## src/rtl/microsequencer.sv

```systemverilog
// Next-address logic and microstore index register for the microprogrammed
// control unit, with a memory-wait watchdog and an undefined-instruction trap.
module microsequencer #(
  parameter int unsigned         ADDR_W      = 7,
  parameter logic [ADDR_W-1:0]   RESET_ADDR  = 7'd0,
  parameter logic [ADDR_W-1:0]   FAULT_ADDR  = 7'd126,
  parameter logic [ADDR_W-1:0]   UNDEF_ADDR  = 7'd127,
  parameter int unsigned         MOC_TIMEOUT = 15
) (
  input  logic              clk,
  input  logic              reset,
  input  logic [2:0]        ns,
  input  logic              inv,
  input  logic [1:0]        cond_sel,
  input  logic [ADDR_W-1:0] cr,
  input  logic [ADDR_W-1:0] enc_addr,
  input  logic              undef,
  input  logic              moc,
  input  logic              cond_true,
  input  logic              irq,
  input  logic              stall,
  output logic [ADDR_W-1:0] index,
  output logic              waiting,
  output logic              mem_fault
);

  typedef enum logic [2:0] {
    NS_DECODE  = 3'b000,
    NS_FETCH   = 3'b001,
    NS_JUMP    = 3'b010,
    NS_INCR    = 3'b011,
    NS_CBRANCH = 3'b100,
    NS_CDECODE = 3'b101,
    NS_WAIT    = 3'b110,
    NS_IRQ     = 3'b111
  } ns_e;

  localparam logic [7:0] TRIP_COUNT = 8'(MOC_TIMEOUT - 1);

  ns_e               op;
  logic              src;
  logic              c;
  logic [ADDR_W-1:0] incr;
  logic [ADDR_W-1:0] decode_addr;
  logic [ADDR_W-1:0] next_index;
  logic [7:0]        count;
  logic [7:0]        next_count;
  logic              trap;

  assign op          = ns_e'(ns);
  assign incr        = index + 1'b1;
  assign decode_addr = undef ? UNDEF_ADDR : enc_addr;

  always_comb begin
    src = 1'b1;
    unique case (cond_sel)
      2'b00:   src = moc;
      2'b01:   src = cond_true;
      2'b10:   src = irq;
      default: src = 1'b1;
    endcase
  end

  assign c       = src ^ inv;
  assign waiting = (op == NS_WAIT) && !c;
  assign trap    = waiting && (count == TRIP_COUNT);

  always_comb begin
    next_index = index;
    unique case (op)
      NS_DECODE:  next_index = decode_addr;
      NS_FETCH:   next_index = RESET_ADDR;
      NS_JUMP:    next_index = cr;
      NS_INCR:    next_index = incr;
      NS_CBRANCH: next_index = c ? cr : incr;
      NS_CDECODE: next_index = c ? decode_addr : incr;
      NS_WAIT:    next_index = c ? incr : index;
      NS_IRQ:     next_index = irq ? cr : incr;
      default:    next_index = index;
    endcase
    // Watchdog expiry overrides the hold of a wait that never completed.
    if (trap) begin
      next_index = FAULT_ADDR;
    end
  end

  always_comb begin
    next_count = '0;
    if (waiting && !trap) begin
      next_count = (count == 8'hFF) ? count : count + 8'd1;
    end
  end

  always_ff @(posedge clk or negedge reset) begin
    if (!reset) begin
      index     <= RESET_ADDR;
      count     <= '0;
      mem_fault <= 1'b0;
    end else if (stall) begin
      mem_fault <= 1'b0;
    end else begin
      index     <= next_index;
      count     <= next_count;
      mem_fault <= trap;
    end
  end

endmodule
```

## config.mk

```make
export PLATFORM = asap7
export DESIGN_NAME = microsequencer
export DESIGN_NICKNAME = d
export VERILOG_FILES = /design/src/rtl/microsequencer.sv
export SDC_FILE = /design/constraint.sdc
export NUM_CORES = 1
export LEC_CHECK = 0
export ABC_AREA = 1
export BUFFER_PORTS_ARGS = -buffer_cell BUFx2_ASAP7_75t_R
export CORE_ASPECT_RATIO = 1.5
export CORE_MARGIN = 1
export CORE_UTILIZATION = 60
export CORNER = TC
export CTS_CLUSTER_SIZE = 12
export DETAILED_ROUTE_END_ITERATION = 10
export GPL_TIMING_DRIVEN = 0
export MAX_ROUTING_LAYER = M5
export PLACE_DENSITY = 0.87
export SYNTH_ARGS = -nofsm -noshare
export SYNTH_HDL_FRONTEND = slang
export SYNTH_SLANG_ARGS = --single-unit
```

## constraint.sdc

```tcl
# times in ps, capacitances in fF
create_clock -name clk -period 740 [get_ports clk]
set_clock_uncertainty 5 [all_clocks]
set_input_delay 74 -clock clk [delete_from_list [all_inputs] [get_ports clk]]
set_output_delay 74 -clock clk [all_outputs]
set_load 5 [all_outputs]
```

## asap7_excerpts/config.mk

```make
# From asap7/config.mk (excerpt)
# The design's config.mk overrides what is set with ?=.
export DONT_USE_CELLS          = *x1p*_ASAP7* *xp*_ASAP7*
export DONT_USE_CELLS          += SDF* ICG*
export PLACE_DENSITY ?= 0.60
export MIN_ROUTING_LAYER       ?= M2
export MIN_CLK_ROUTING_LAYER   ?= M4
export MAX_ROUTING_LAYER       ?= M7
```

## asap7_excerpts/tech.lef

```lef
# From asap7/lef/asap7_tech_1x_201209.lef (excerpt)
LAYER M2
  TYPE ROUTING ;
  DIRECTION HORIZONTAL ;
  WIDTH 0.018 ;
  PITCH 0.045 0.036 ;
END M2
LAYER M3
  TYPE ROUTING ;
  DIRECTION VERTICAL ;
  PITCH 0.036 ;
  WIDTH 0.018 ;
END M3
LAYER M4
  TYPE ROUTING ;
  DIRECTION HORIZONTAL ;
  PITCH 0.048 ;
  WIDTH 0.024 ;
END M4
LAYER M5
  TYPE ROUTING ;
  DIRECTION VERTICAL ;
  PITCH 0.048 ;
  WIDTH 0.024 ;
END M5
LAYER M6
  TYPE ROUTING ;
  DIRECTION HORIZONTAL ;
  PITCH 0.064 ;
  WIDTH 0.032 ;
END M6
LAYER M7
  TYPE ROUTING ;
  DIRECTION VERTICAL ;
  PITCH 0.064 ;
  WIDTH 0.032 ;
  TYPE ROUTING ;
  DIRECTION VERTICAL ;
END M7
# From asap7/lef/asap7sc7p5t_28_R_1x_220121a.lef (excerpt)
SITE asap7sc7p5t
  CLASS CORE ;
  SIZE 0.054 BY 0.270 ;
END asap7sc7p5t
```

## asap7_excerpts/setRC.tcl

```tcl
# From asap7/setRC.tcl (excerpt)
# Resistance in kohm and capacitance in fF, per um of wire. Final timing uses extracted values instead.
set_layer_rc -layer M2 -resistance 4.62311E-02 -capacitance 1.84542E-01
set_layer_rc -layer M3 -resistance 3.63251E-02 -capacitance 1.53955E-01
set_layer_rc -layer M4 -resistance 2.03083E-02 -capacitance 1.89434E-01
set_layer_rc -layer M5 -resistance 1.93005E-02 -capacitance 1.71593E-01
set_layer_rc -layer M6 -resistance 1.18619E-02 -capacitance 1.76146E-01
set_layer_rc -layer M7 -resistance 1.25311E-02 -capacitance 1.47030E-01
set_wire_rc -signal -resistance 3.23151E-02 -capacitance 1.73323E-01
set_wire_rc -clock -resistance 5.13971E-02 -capacitance 1.44549E-01
```

## asap7_excerpts/cells.lib

```liberty
/* Excerpt of the cell library that the flow read, with its values unchanged. It holds, for a
   selection of cell families, the type with the most total area after synthesis of run 1. It also
   covers part of the worst setup path after layout of run 1. Some of that path's arcs have their
   delay table, with only the index points near the path's slews and loads. Further tables are
   examples, with their first few index points only. Units and nominal conditions, the same in each
   file, are given once. Everything else is left out. */
/* asap7/lib/NLDM/asap7sc7p5t_AO_RVT_TT_nldm_211120.lib.gz */
library (asap7sc7p5t_AO_RVT_TT_nldm_211120) {
  delay_model : table_lookup;
  capacitive_load_unit (1,ff);
  leakage_power_unit : "1pW";
  time_unit : "1ps";
  voltage_unit : "1V";
  input_threshold_pct_fall : 50;
  input_threshold_pct_rise : 50;
  nom_temperature : 25;
  nom_voltage : 0.7;
  output_threshold_pct_fall : 50;
  output_threshold_pct_rise : 50;
  slew_lower_threshold_pct_fall : 10;
  slew_lower_threshold_pct_rise : 10;
  slew_upper_threshold_pct_fall : 90;
  slew_upper_threshold_pct_rise : 90;
  operating_conditions (PVT_0P7V_25C) {
    process : 1;
    temperature : 25;
    voltage : 0.7;
  }
  cell (AOI21x1_ASAP7_75t_R) {
    area : 0.11664;
    leakage_power () {
      value : 126.959;
    }
    pin (Y) {
      direction : output;
      function : "(!A1 * !B) + (!A2 * !B)";
    }
    pin (A1) {
      direction : input;
      capacitance : 1.11252;
    }
    pin (A2) {
      direction : input;
      capacitance : 0.963289;
    }
    pin (B) {
      direction : input;
      capacitance : 1.13437;
    }
  }
}
/* asap7/lib/NLDM/asap7sc7p5t_INVBUF_RVT_TT_nldm_220122.lib.gz */
library (asap7sc7p5t_INVBUF_RVT_TT_nldm_211120) {
  lu_table_template (delay_template_7x7_x1) {
    variable_1 : input_net_transition;
    variable_2 : total_output_net_capacitance;
  }
  cell (INVx4_ASAP7_75t_R) {
    area : 0.08748;
    pin (Y) {
      direction : output;
      function : "!A";
      timing () {
        related_pin : "A";
        timing_sense : negative_unate;
        timing_type : combinational;
        cell_fall (delay_template_7x7_x1) {
          index_1 ("40, 80");
          index_2 ("2.88, 5.76, 11.52, 23.04");
          values ( \
            "12.6876, 17.405, 24.3913, 34.9901", \
            "16.5167, 23.0462, 32.7445, 46.9008" \
          );
        }
      }
    }
    pin (A) {
      direction : input;
      capacitance : 2.33645;
    }
  }
}
/* asap7/lib/NLDM/asap7sc7p5t_SEQ_RVT_TT_nldm_220123.lib */
library (asap7sc7p5t_SEQ_RVT_TT_nldm_220123) {
  lu_table_template (delay_template_7x7) {
    variable_1 : input_net_transition;
    variable_2 : total_output_net_capacitance;
  }
  power_lut_template (passive_power_template_7x1) {
    variable_1 : input_transition_time;
  }
  cell (DFFASRHQNx1_ASAP7_75t_R) {
    area : 0.37908;
    leakage_power () {
      value : 288.555;
    }
    pin (QN) {
      direction : output;
      function : "IQN";
      timing () {
        related_pin : "CLK";
        timing_sense : non_unate;
        timing_type : rising_edge;
        cell_rise (delay_template_7x7) {
          index_1 ("10, 20, 40");
          index_2 ("2.88, 5.76, 11.52");
          values ( \
            "66.7304, 80.8384, 105.117", \
            "70.0939, 84.197, 108.496", \
            "75.668, 89.7751, 114.05" \
          );
        }
      }
    }
    pin (CLK) {
      direction : input;
      capacitance : 0.462899;
      internal_power () {
        when : "(!D * !RESETN * !SETN * !QN)";
        rise_power (passive_power_template_7x1) {
          index_1 ("5, 10, 20");
          values ( \
            "0.267014, 0.264108, 0.259228" \
          );
        }
      }
    }
    pin (D) {
      direction : input;
      capacitance : 0.561679;
    }
    pin (RESETN) {
      direction : input;
      capacitance : 0.73979;
    }
    pin (SETN) {
      direction : input;
      capacitance : 1.07945;
    }
    ff (IQN,IQNN) {
      clear : "!SETN";
      clocked_on : "CLK";
      next_state : "!D";
      preset : "!RESETN";
    }
  }
}
/* asap7/lib/NLDM/asap7sc7p5t_SIMPLE_RVT_TT_nldm_211120.lib.gz */
library (asap7sc7p5t_SIMPLE_RVT_TT_nldm_211120) {
  lu_table_template (delay_template_7x7_x1) {
    variable_1 : input_net_transition;
    variable_2 : total_output_net_capacitance;
  }
  cell (AND2x4_ASAP7_75t_R) {
    area : 0.1458;
    pin (Y) {
      direction : output;
      function : "(A * B)";
      timing () {
        related_pin : "B";
        timing_sense : positive_unate;
        timing_type : combinational;
        cell_fall (delay_template_7x7_x1) {
          index_1 ("10, 20, 40");
          index_2 ("2.88, 5.76");
          values ( \
            "19.9531, 23.0185", \
            "23.5853, 26.6441", \
            "29.9107, 33.0329" \
          );
        }
      }
    }
    pin (A) {
      direction : input;
      capacitance : 1.02282;
    }
    pin (B) {
      direction : input;
      capacitance : 0.986417;
    }
  }
  cell (NAND2x2_ASAP7_75t_R) {
    area : 0.1458;
    pin (Y) {
      direction : output;
      function : "(!A) + (!B)";
      timing () {
        related_pin : "B";
        timing_sense : negative_unate;
        timing_type : combinational;
        cell_rise (delay_template_7x7_x1) {
          index_1 ("10, 20, 40, 80");
          index_2 ("1.44, 2.88, 5.76, 11.52");
          values ( \
            "10.295, 13.3457, 19.2224, 30.8196", \
            "13.4508, 16.9193, 22.8014, 34.3481", \
            "17.9853, 22.6464, 30.0821, 42.0118", \
            "24.4276, 30.8978, 40.9095, 56.0028" \
          );
        }
      }
    }
    pin (A) {
      direction : input;
      capacitance : 1.92205;
    }
    pin (B) {
      direction : input;
      capacitance : 2.03952;
    }
  }
  cell (XOR2x2_ASAP7_75t_R) {
    area : 0.16038;
    leakage_power () {
      value : 239.295;
    }
    pin (Y) {
      direction : output;
      function : "(A * !B) + (!A * B)";
    }
    pin (A) {
      direction : input;
      capacitance : 0.920837;
    }
    pin (B) {
      direction : input;
      capacitance : 0.972031;
    }
  }
}
```

# --- Use of the excerpt's cells after synthesis of run 1 ---
synth_cell_usage:
  columns: ["lib_cell", "count", "total_area_um2"]
  rows:
  - ["DFFASRHQNx1", 16, 6.065]
  - ["AOI21x1", 29, 3.383]
  - ["XOR2x2", 11, 1.764]
  - ["NAND2x2", 5, 0.729]
  - ["AND2x4", 2, 0.292]
  - ["INVx4", 1, 0.087]
  - ["types not in the excerpt (16)", 119, 10.556]
  - ["total", 183, 22.876]

# --- Cell delays on the worst setup path of the routed design of run 1 ---
# Loads are pin plus wire capacitance. Wire resistance can move a delay away from a plain table lookup.
layout_launch:
  path_kind: "register to register"
  launch_clk_at_ps: 44.2
layout_path_arcs:
  columns: ["lib_cell", "arc", "edge_in_out", "wire_delay_in_ps", "input_transition_ps", "load_cap_fF", "arc_delay_ps"]
  rows:
  - ["DFFASRHQNx1", "CLK -> QN", "rise -> rise", 0.0, 29.6, 4.27, 79.4]
  - ["NOR2x2", "A -> Y", "rise -> fall", 0.4, 52.7, 3.29, 25.2]
  - ["AND2x4", "B -> Y", "fall -> fall", 0.2, 25.9, 3.21, 25.7]
  - ["NAND2x2", "B -> Y", "fall -> rise", 0.4, 10.8, 3.05, 13.9]
  - ["NOR2x2", "B -> Y", "rise -> fall", 0.2, 23.7, 2.04, 13.8]
  - ["AND2x4", "B -> Y", "fall -> fall", 0.2, 22.7, 1.70, 23.1]
  - ["AOI21x1", "A2 -> Y", "fall -> rise", 0.1, 7.9, 7.89, 38.6]
  - ["INVx4", "A -> Y", "rise -> fall", 0.6, 76.7, 6.55, 23.6]
  - ["NAND2x2", "B -> Y", "fall -> rise", 0.5, 28.5, 7.96, 30.0]
  - ["NAND2x1", "B -> Y", "rise -> fall", 0.7, 45.5, 2.08, 20.4]
  - ["NAND2x2", "B -> Y", "fall -> rise", 0.2, 24.8, 0.76, 12.7]
layout_path_end:
  arrival_time_ps: 354.0
  required_ps: 761.7
  setup_slack_ps: 407.7

==> metrics.csv, run 1 <==
stage,metric,value,unit
yosys,number of synthesized register bits,16,
clock_network,clk root buf,BUFx2,
global_routing,Congestion Overflow GR,0,
sta,ratio of final minimum period to clock period,44.9,%
setup_path,startpoint types,register,
setup_path,crit-path max FO,7,
clock_network,Max clock buf depth,2,
die,Initial Util,63.2,%
sta,setup violators final,0,
sta,Max Fclk,3010,MHz
global_routing,first-pass GRT wire length,639,um
yosys,"Seq/Total Area, Yosys",26.5,%
final_layout,share of layout cells above drive strength 1,32.6,%
yosys,Synth area leader,DFFASRHQNx1,
global_routing,largest net degree at the start of global routing,17,
final_layout,Finished Cell Area,28.0,um2
route,drc violations,0,
clock_network,"Hold-fix buffers, CTS",0,
clock_network,CTS Buf Count,3,
global_routing,Global Route Usage Sum,9.40,%
setup_path,Bufs and invs on worst path,1,
route,Pre-Repair DR Iteration Count,2,
placement,dpl cell area,27.6,um2
clock_network,H-tree lvl count,1,
die,die area,67.3,um2
route,Detailed Route WL,359,um
yosys,Ys Warns,1,
clock_network,total setup buffers inserted after CTS,0,
setup_path,Crit. End Element,register,
yosys,largest family of logic cells by synthesized area,simple AND/OR/NAND/NOR gates,
yosys,Compound-Gate Fraction of Synth Area,22.0,%
pwr,final total power,78.0,uW
setup_path,most frequent CP cell,NAND2x2,
die,Core Area,36.2,um2
yosys,largest cells by area after synthesis,"DFFASRHQNx1 (27%), AOI21x1 (15%), XOR2x2 (7.7%)",
sta,fin. max-slew vios,0,
placement,gp weighted congestion,0.560,
yosys,Netlist cell types,22,
sta,RSZ-0062 raised after global routing,false,
setup_path,Crit Path Class,register to register,
sta,Worst slew margin,72.2,%
route,1st-iter DRT viols,20,
run_status,status,"finished, final reports clean",
route,via count,1583,
route,vias per cell,5.46,
clock_network,PostCTS Resize Cnt,0,
die,# IOs,36,
setup_path,reg2reg start,count[0],
final_layout,# diodes,0,
setup_path,cell family with most CP delay,simple AND/OR/NAND/NOR gates,
yosys,post-synthesis adder-cell area fraction,0,%
setup_path,CP peak stage delay,79,ps
hold_path,Hold Crit Class,primary input to asynchronous set/reset pin,
setup_path,slowest CP cell,DFFASRHQNx1,
sta,Final Hold Fails,0,
yosys,Mapped Cells,183,
pwr,Max VDD drop,1.41,mV
sta,Worst-Margin Slew,89.0,ps
placement,Port Buffers,34,
yosys,Simple-Gate Fraction of Synth Area,36.6,%
setup_path,Critical Path RT,762,ps
yosys,top cell type's share of synthesized area,26.5,%
clock_network,worst-skew pair later-pin latency,44,ps
job,max-cap viol count,0,
setup_path,critical path arrival,354,ps
clock_network,clk sinks,16,
setup_path,"Cell Chain, Critical Path",NOR2x2 -> AND2x4 -> NAND2x2 -> NOR2x2 -> AND2x4 -> AOI21x1 -> INVx4 -> NAND2x2 -> NAND2x1 -> NAND2x2,
clock_network,Clock transition at path regs,30,ps
clock_network,TritonCTS clock tree,done,
die,Die Y,9.56,um
pwr,power per cell area,2790,mW/mm2
final_layout,area delta synth->final,22.3,%
route,ANT nets after route,0,
setup_path,R2R depth,10,
yosys,syn_area_per_cell,0.125,um2
route,Routed wire per std cell,1.24,um
placement,Post-DP HPWL,316,um
setup_path,Crit Reg-Reg Endpoint,count[3],
sta,Setup TNS Final,0,ps
setup_path,worst reg-to-reg setup slack,408,ps
sta,post-route minimum period,332,ps
yosys,XOR/XNOR Fraction of Synth Area,7.71,%
pwr,Leakage,19.3,nW
die,Die X,7.04,um
yosys,Mapped Area,22.9,um2
die,cell row count,27,
global_routing,via count of the first global-routing pass,1602,
final_layout,fin nets,264,
-- per-stage QoR --
stage	std cells	utilization [%]	worst slack [ps]	hold WS, ps
6_report	290	77.3	408	24.8
3_5_place_dp	286	76.2	412	57.2
4_1_cts	290	77.3	408	25.5
3_3_place_gp	286	76.2	414	55.4
2_1_floorplan	198	-	433	47.8
5_1_grt	290	77.3	397	23.7
-- report_power, final --
| group | internal, mW | switching (mW) |
|---|---|---|
| clock network | 0.00868 | 0.00814 |
| logic | 0.0148 | 0.0212 |
| registers | 0.0218 | 0.00342 |
| total | 0.0452 | 0.0328 |
-- flip-flops by register name (all words and copies together), names as in the netlist --
register / flops
mem_fault: 1
index: 7
count: 8
-- final cells by class --
type | count | area (um2)
Sequential cell | 16 | 6.07
Timing Repair Buffer | 34 | 2.48
Tie cell | 16 | 0.700
Tap cell | 54 | 1.57
Fill cell | 204 | 8.24
Inverter | 32 | 1.46
Clock buffer | 4 | 0.394
Multi-Input combinational cell | 132 | 15.2
Buffer | 2 | 0.146
-- metal layers --
| layer | vias to the layer above | share of wire, % | routed length (um) | global-route usage (%) |
|---|---|---|---|---|
| M5 | 0 | 5.3 | 19 | 3.45 |
| M3 | 57 | 55 | 198 | 16.2 |
| M2 | 833 | 33 | 120 | 13.7 |
| M4 | 20 | 5.6 | 20 | 1.55 |
| M6 | 0 | 0 | 0 | - |
| M1 | 673 | - | - | - |
| M7 | - | 0 | 0 | - |
-- how the worst max path moves through the flow --
stage,from,to,slack [ps],cells after the start
2_1_floorplan,count[0],count[1],433,10
3_3_place_gp,count[0],count[1],414,10
3_5_place_dp,cond_sel[1],index[6],412,10
4_1_cts,count[0],count[3],408,10
5_1_grt,count[0],count[2],397,10
6_report,count[0],count[3],408,10
-- cells by family (layout without fill, tap and decap cells) --
kind of cell,after synthesis,in the layout
buffers and inverters,34,72
AO/OA/AOI/OAI,44,44
AND/OR/NAND/NOR,77,77
flip-flops,16,16
other,1,16
XOR/XNOR,11,11
-- synthesized netlist by cell type, drive strengths merged --
cell,number
AND4,1
XOR2,11
AO21,3
AND2,16
INV,32
NOR2,14
BUF,2
AND3,6
TIEHI,1
OA21,1
NAND3,8
DFFASRHQN,16
NAND2,22
OR3,3
NOR3,7
OAI21,11
AOI21,29
-- cell usage in the layout (no fill, tap or decap) --
master / instances
NAND2x2: 5
NAND2x1: 17
TIEHIx1: 16
AND4x1: 1
NOR2x1: 12
XOR2x2: 11
BUFx8: 1
OAI21x1: 11
BUFx2: 39
INVx1: 30
DFFASRHQNx1: 16
AO21x1: 3
NOR3x1: 7
INVx2: 1
INVx4: 1
NOR2x2: 2
NAND3x1: 8
AND2x4: 2
AOI21x1: 29
OA21x2: 1
OR3x1: 3
AND3x1: 6
AND2x2: 14
Note: power is estimated with default switching activity, not from simulation.
==> inputs of run 2 (changes only) <==
ABC_AREA = 0   (was 1)
CORE_UTILIZATION = 53   (was 60)
PLACE_DENSITY = 0.81   (was 0.87)
clock period = 320 ps   (was 740 ps; I/O delays follow)
==> run 2 against run 1 <==
  * Wire length is 3.6% higher
  * Utilization is 4.6 points lower
  * Global-route usage is 0.69 points higher
  * Via count is 6.4% lower
  * Setup slack worse by 400 ps
  * Area after synthesis is 24% lower
  * Sequential cell count stayed put
  * Non-clock buffer count is 3 higher
  * Critical endpoint unchanged
  * Largest cell class unchanged
  * Largest power group unchanged
==> metrics.csv, run 2 <==
stage,metric,value,unit,change
run_status,status,"finished, final reports clean",,
die,Die Y,9.03,um,-5.5%
yosys,Mapped Cells,135,,-26%
setup_path,"Cell Chain, Critical Path",OR4x1 -> OR5x1 -> NAND2x2 -> OR4x2 -> XOR2x1 -> AND2x4,,
die,Core Area,31.3,um2,-13%
global_routing,largest net degree at the start of global routing,17,,unchanged
clock_network,Clock transition at path regs,29,ps,about the same
yosys,most common cell in the netlist,INVx1,,
clock_network,H-tree lvl count,1,,unchanged
global_routing,Congestion Overflow GR,0,,unchanged
route,M2 WL,120,um,unchanged
final_layout,"most common cell after layout, fill and taps aside",BUFx2,,
setup_path,Crit Path Class,register to register,,
route,ANT nets after route,0,,unchanged
final_layout,fin nets,220,,-17%
yosys,number of synthesized register bits,16,,unchanged
yosys,Netlist cell types,36,,+64%
yosys,top cell type's share of synthesized area,34.7,%,+8.2 points
clock_network,Max clock buf depth,2,,unchanged
sta,fin. max-slew vios,0,,unchanged
placement,Post-DP HPWL,313,um,-0.73%
sta,setup violators final,0,,unchanged
placement,dpl cell area,22.1,um2,-20%
clock_network,clk sinks,16,,unchanged
final_layout,most frequent cells in the layout,"BUFx2 (41), INVx1 (25), DFFASRHQNx1 (16), TIEHIx1 (16), AO21x1 (15)",,
setup_path,Critical Path RT,342,ps,-419 ps
hold_path,Hold EP,count[1],,
yosys,Mapped Area,17.5,um2,-24%
setup_path,CP peak stage delay,80,ps,about the same
die,# IOs,36,,unchanged
placement,Port Buffers,35,,+2.9%
setup_path,critical path arrival,334,ps,-20 ps
hold_path,hold_sp,stall,,
clock_network,total setup buffers inserted after CTS,0,,unchanged
setup_path,worst reg-to-reg setup slack,9,ps,-399 ps
die,die area,60.4,um2,-10%
clock_network,"Hold-fix buffers, CTS",3,,+3
setup_path,startpoint types,register,,
hold_path,Worst Hold Depth,3,,
yosys,"FFs w/ async S/R, synth",100,%,unchanged
clock_network,clk root buf,BUFx2,,
final_layout,Fillers,195,,-4.4%
setup_path,Crit Reg-Reg Endpoint,count[3],,
placement,gp weighted congestion,0.594,,+6.1%
sta,Setup TNS Final,0,ps,unchanged
final_layout,multi-input logic area,10.1,um2,-34%
global_routing,via count of the first global-routing pass,1436,,-10%
yosys,Synth area leader,DFFASRHQNx1,,
setup_path,Bufs and invs on worst path,0,,-1
die,Initial Util,55.8,%,-7.4 points
yosys,Ys Warns,1,,unchanged
route,Pre-Repair DR Iteration Count,2,,unchanged
final_layout,Finished Cell Area,22.8,um2,-19%
sta,Worst slew margin,77.6,%,+5.4 points
clock_network,PostCTS Resize Cnt,0,,unchanged
final_layout,area delta synth->final,30.2,%,
setup_path,slowest CP cell,DFFASRHQNx1,,
final_layout,max reg flops,8,,unchanged
final_layout,register area,6.07,um2,unchanged
sta,Final Hold Fails,0,,unchanged
pwr,Leakage,15.5,nW,-20%
setup_path,crit-path max FO,6,,-1
global_routing,first-pass GRT wire length,611,um,-4.4%
clock_network,worst-skew pair later-pin latency,44,ps,about the same
route,via count,1482,,-6.4%
setup_path,stages on the worst setup path,6,,-4
yosys,syn_area_per_cell,0.129,um2,+3.6%
route,drc violations,0,,unchanged
route,1st-iter DRT viols,22,,+10%
clock_network,CTS Buf Count,3,,unchanged
route,M3 wire len,204,um,+3.0%
global_routing,Global Route Usage Sum,10.1,%,+0.69 points
final_layout,share of layout cells above drive strength 1,41.7,%,+9.0 points
yosys,ys flop type,DFFASRHQNx1,,
yosys,"Seq/Total Area, Yosys",34.7,%,+8.2 points
die,Die X,6.69,um,-5.0%
die,cell row count,25,,-7.4%
final_layout,largest reg by FF count,count,,
pwr,power per cell area,6940,mW/mm2,+150%
final_layout,largest registers,"count (8), index (7), mem_fault (1)",,
yosys,largest cells by area after synthesis,"DFFASRHQNx1 (35%), AO21x1 (7.5%), INVx1 (6.3%)",,
placement,cell total after placement,235,,-18%
pwr,Max VDD drop,2.42,mV,+72%
clock_network,TritonCTS clock tree,done,,
route,DR WL M4,26,um,+30%
setup_path,Critical Path Source,count[1],,
hold_path,Hold Crit Class,primary input to register,,
setup_path,Crit. End Element,register,,
setup_path,cell family with most CP delay,simple AND/OR/NAND/NOR gates,,
route,Routed wire per std cell,1.54,um,+24%
route,vias per cell,6.12,,+12%
setup_path,R2R depth,6,,-4
setup_path,reg2reg start,count[1],,
sta,post-route minimum period,311,ps,-20.9 ps
final_layout,Layout Cells excl Fill,242,,-17%
sta,Worst-Margin Slew,71.7,ps,-17.3 ps
job,max-cap viol count,0,,unchanged
yosys,synth cell count leaders,"INVx1 (25), DFFASRHQNx1 (16), AO21x1 (15)",,
final_layout,# diodes,0,,unchanged
sta,RSZ-0062 raised after global routing,false,,
route,Detailed Route WL,372,um,+3.6%
sta,Max Fclk,3210,MHz,+6.7%
sta,ratio of final minimum period to clock period,97.3,%,+52 points
run 2: layout make-up:
class | count | area share, %
Multi-Input combinational cell | 91 | 44.3
Inverter | 26 | 5.06
Sequential cell | 16 | 26.6
Buffer | 1 | 0.641
Timing Repair Buffer | 38 | 12.2
Tap cell | 50 | 6.41
Clock buffer | 4 | 1.73
Tie cell | 16 | 3.07
run 2: kinds of logic after synthesis:
family	Yosys count	share of synthesized area [%]
AND/OR/NAND/NOR	47	25.7
flip-flops	16	34.7
other	1	0.250
XOR/XNOR	4	3.84
AO/OA/AOI/OAI	40	28.1
buffers and inverters	27	7.42
run 2: metal layers:
metal  share of wire, %  GRT usage, %
M2                   32          14.7
M3                   55          18.2
M4                  7.0          1.23
M5                  5.6          2.92
M6                    0             -
M7                    0             -
run 2: how the worst max path moves through the flow:
stage	to	slack [ps]
floorplan	count[3]	28
global placement	index[6]	16
detailed placement	index[4]	13
CTS	index[1]	9
global route	index[1]	0.2
finish	count[3]	9
run 2: metrics by stage:
| step | util, % | worst slack (ps) | total power, mW | hold slack [ps] |
|---|---|---|---|---|
| floorplan | - | 28.3 | 0.101 | 5.84 |
| global placement | 70.7 | 16.2 | 0.118 | 37.0 |
| detailed placement | 70.7 | 13.1 | 0.120 | 37.1 |
| CTS | 72.6 | 9.28 | 0.158 | 10.5 |
| global route | 72.6 | 0.223 | 0.163 | 10.5 |
| finish | 72.6 | 8.57 | 0.158 | 11.1 |
run 2: worst min-delay path, stage by stage:
cell and delay, ps:
BUFx2 19, OAI21x1 10, AND3x1 16
run 2: power breakdown:
part / switching (mW) / internal [mW]
clock network: 0.0184 / 0.0201
logic: 0.0360 / 0.0312
registers: 0.00482 / 0.0475
total: 0.0592 / 0.0988
==> inputs of run 3 (changes only) <==
CELL_PAD_IN_SITES_DETAIL_PLACEMENT = 1   (was default)
CELL_PAD_IN_SITES_GLOBAL_PLACEMENT = 1   (was default)
CORE_UTILIZATION = 37   (was 53)
PLACE_DENSITY = default   (was 0.81)
PLACE_DENSITY_LB_ADDON = 0.1   (was default)
SLEW_MARGIN = 10   (was default)
clock period = 260 ps   (was 320 ps; I/O delays follow)
==> run 3 against run 2 <==
  * The run now ends with setup timing unresolved
  * Count of clock-buffer cells in the layout stayed put
  * Total power is 27% higher
  * Non-clock buffer count is 14 higher
  * Sequential share of layout area is 1.8 points lower
  * Sequential power is 21% higher
  * Setup slack worse by 37 ps
  * Highest routed layer unchanged
  * Clock power is 28% higher
  * Register-to-register slack worse by 37 ps
  * Fmax is 8.0% higher
  * Combinational power is 32% higher
==> metrics.csv, run 3 (synthesis gave the netlist of run 2 again) <==
stage,metric,value,unit,change
final_layout,largest reg by FF count,count,,
setup_path,Critical Path RT,285,ps,-57 ps
final_layout,fin nets,234,,+6.4%
setup_path,startpoint types,register,,
placement,gp weighted congestion,0.515,,-13%
hold_path,Hold Crit Class,primary input to register,,
final_layout,Finished Cell Area,24.4,um2,+7.1%
run_status,failing checks,setup timing,,
route,drc violations,0,,unchanged
run_status,status,"finished, violations left",,
sta,post-route minimum period,288,ps,-23.0 ps
final_layout,"most common cell after layout, fill and taps aside",BUFx2,,
setup_path,Crit Path Class,register to register,,
global_routing,first-pass GRT wire length,702,um,+15%
die,Core Area,45.1,um2,+44%
global_routing,largest net degree at the start of global routing,17,,unchanged
pwr,final total power,201,uW,+27%
sta,Worst slew margin,77.0,%,-0.65 points
sta,Final Hold Fails,0,,unchanged
sta,worst setup margin,-28.4,ps,-37.0 ps
pwr,Int Power,126,uW,+27%
setup_path,crit-path max FO,5,,-1
sta,setup violators final,14,,+14
die,Die Y,10.4,um,+15%
placement,Port Buffers,35,,unchanged
final_layout,Fillers,371,,+90%
final_layout,multi-input logic area,10.1,um2,+0.14%
die,die area,79.3,um2,+31%
route,ANT nets after route,0,,unchanged
pwr,power per cell area,8240,mW/mm2,+19%
route,Detailed Route WL,413,um,+11%
global_routing,Congestion Overflow GR,0,,unchanged
route,via count,1476,,-0.40%
final_layout,area delta synth->final,39.5,%,
final_layout,register area,6.07,um2,unchanged
pwr,Max VDD drop,3.27,mV,+35%
die,Die X,7.61,um,+14%
final_layout,most frequent cells in the layout,"BUFx2 (40), INVx1 (25), DFFASRHQNx1 (16), TIEHIx1 (16)",,
die,Initial Util,38.8,%,-17 points
pwr,switching part of the total,37.3,%,-0.14 points
pwr,Leakage,18.1,nW,+16%
clock_network,worst-skew pair later-pin latency,45,ps,about the same
sta,Hold WS,3.02,ps,-8.05 ps
final_layout,# diodes,0,,unchanged
die,# IOs,36,,unchanged
global_routing,via count of the first global-routing pass,1556,,+8.4%
route,1st-iter DRT viols,22,,unchanged
final_layout,Layout Cells excl Fill,266,,+9.9%
setup_path,critical path arrival,314,ps,-20 ps
placement,Post-DP HPWL,322,um,+2.6%
clock_network,H-tree lvl count,1,,unchanged
clock_network,TritonCTS clock tree,done,,
clock_network,Clock transition at path regs,30,ps,about the same
final_layout,share of layout cells above drive strength 1,46.1,%,+4.4 points
sta,Worst-Margin Slew,73.8,ps,+2.08 ps
final_layout,largest registers,"count (8), index (7), mem_fault (1)",,
route,Routed wire per std cell,1.55,um,+1.0%
die,cell row count,30,,+20%
clock_network,CTS Buf Count,3,,unchanged
job,max-cap viol count,0,,unchanged
pwr,P_sw,75.0,uW,+27%
clock_network,clk sinks,16,,unchanged
clock_network,Max clock buf depth,2,,unchanged
final_layout,max reg flops,8,,unchanged
placement,dpl cell area,22.5,um2,+1.4%
sta,fin. max-slew vios,0,,unchanged
placement,cell total after placement,245,,+4.3%
setup_path,Crit. End Element,register,,
sta,RSZ-0062 raised after global routing,true,,
route,vias per cell,5.55,,-9.4%
pwr,sequential share of power,31.5,%,-1.6 points
sta,ratio of final minimum period to clock period,111,%,+14 points
pwr,Comb pwr share,44.0,%,+1.5 points
pwr,clock network power share,24.5,%,+0.2 points
route,Pre-Repair DR Iteration Count,2,,unchanged
global_routing,Global Route Usage Sum,8.60,%,-1.5 points
sta,Max Fclk,3470,MHz,+8.0%
clock_network,clk root buf,BUFx2,,
-- run 3: cell types whose count changed in the layout (fill, tap and decap cells not counted), sizes merged --
cell	delta
BUF	+14
-- run 3: metrics by stage --
stage	util, %	setup WS (ps)	TNS (ps)
after floorplan	-	-26.4	-142
after global placement	49.8	-41.1	-374
after detailed placement	49.8	-40.2	-377
after CTS	53.5	-37.9	-262
after global routing	54.1	-33.8	-332
final	54.1	-28.4	-249
-- run 3: worst paths after layout --
path	slack, ps	endpoint	depth (start not counted)	start
worst max-delay path	-28	count[5]	6	count[0]
worst min register to register	59	count[7]	1	count[7]
worst max register to register	-28	count[5]	6	count[0]
min in group asynchronous	7	mem_fault	3	reset
max in group asynchronous	219	index[3]	3	reset
worst min-delay path	3	count[1]	3	stall
-- run 3: worst max-delay path, cell delays in order (launching register included) --
cell,delay [ps]
DFFASRHQNx1,75
OR4x1,47
OR5x1,59
NAND2x2,22
OR3x2,23
XNOR2x1,22
AND2x4,20
-- run 3: power groups by stage --
stage / sequential [mW] / combinational (mW) / clock, mW
2_1_floorplan: 0.0653 / 0.0594 / 0
3_3_place_gp: 0.0657 / 0.0808 / 0
3_5_place_dp: 0.0661 / 0.0817 / 0
4_1_cts: 0.0632 / 0.0889 / 0.0492
5_1_grt: 0.0638 / 0.0925 / 0.0510
6_report: 0.0632 / 0.0884 / 0.0492
-- run 3: final cells by class --
class                      count  area share, %
multi-input combinational     91           41.4
sequential                    16           24.9
timing repair buffer          53           17.3
tap                           60           7.18
inverter                      26           4.78
tie                           16           2.87
clock buffer                   4           1.61
-- run 3: repair_timing --
item | 4_1_cts | 5_1_grt
endpoints found under the hold margin | 16 | 0
pin swaps | 9 | 9
resized for setup | 2 | 0
setup endpoints to repair | 15 | 15
hold buffers | 2 | 0
setup buffers | 11 | 5
-- run 3: routing by layer --
metal	part of all wire [%]	GRT usage [%]	wire length, um	up-vias
M1	-	-	-	604
M2	35	12.7	144	786
M3	53	15.0	218	65
M4	7.3	1.51	30	21
M5	4.4	2.75	18	0
M6	0	-	0	0
M7	0	-	0	-
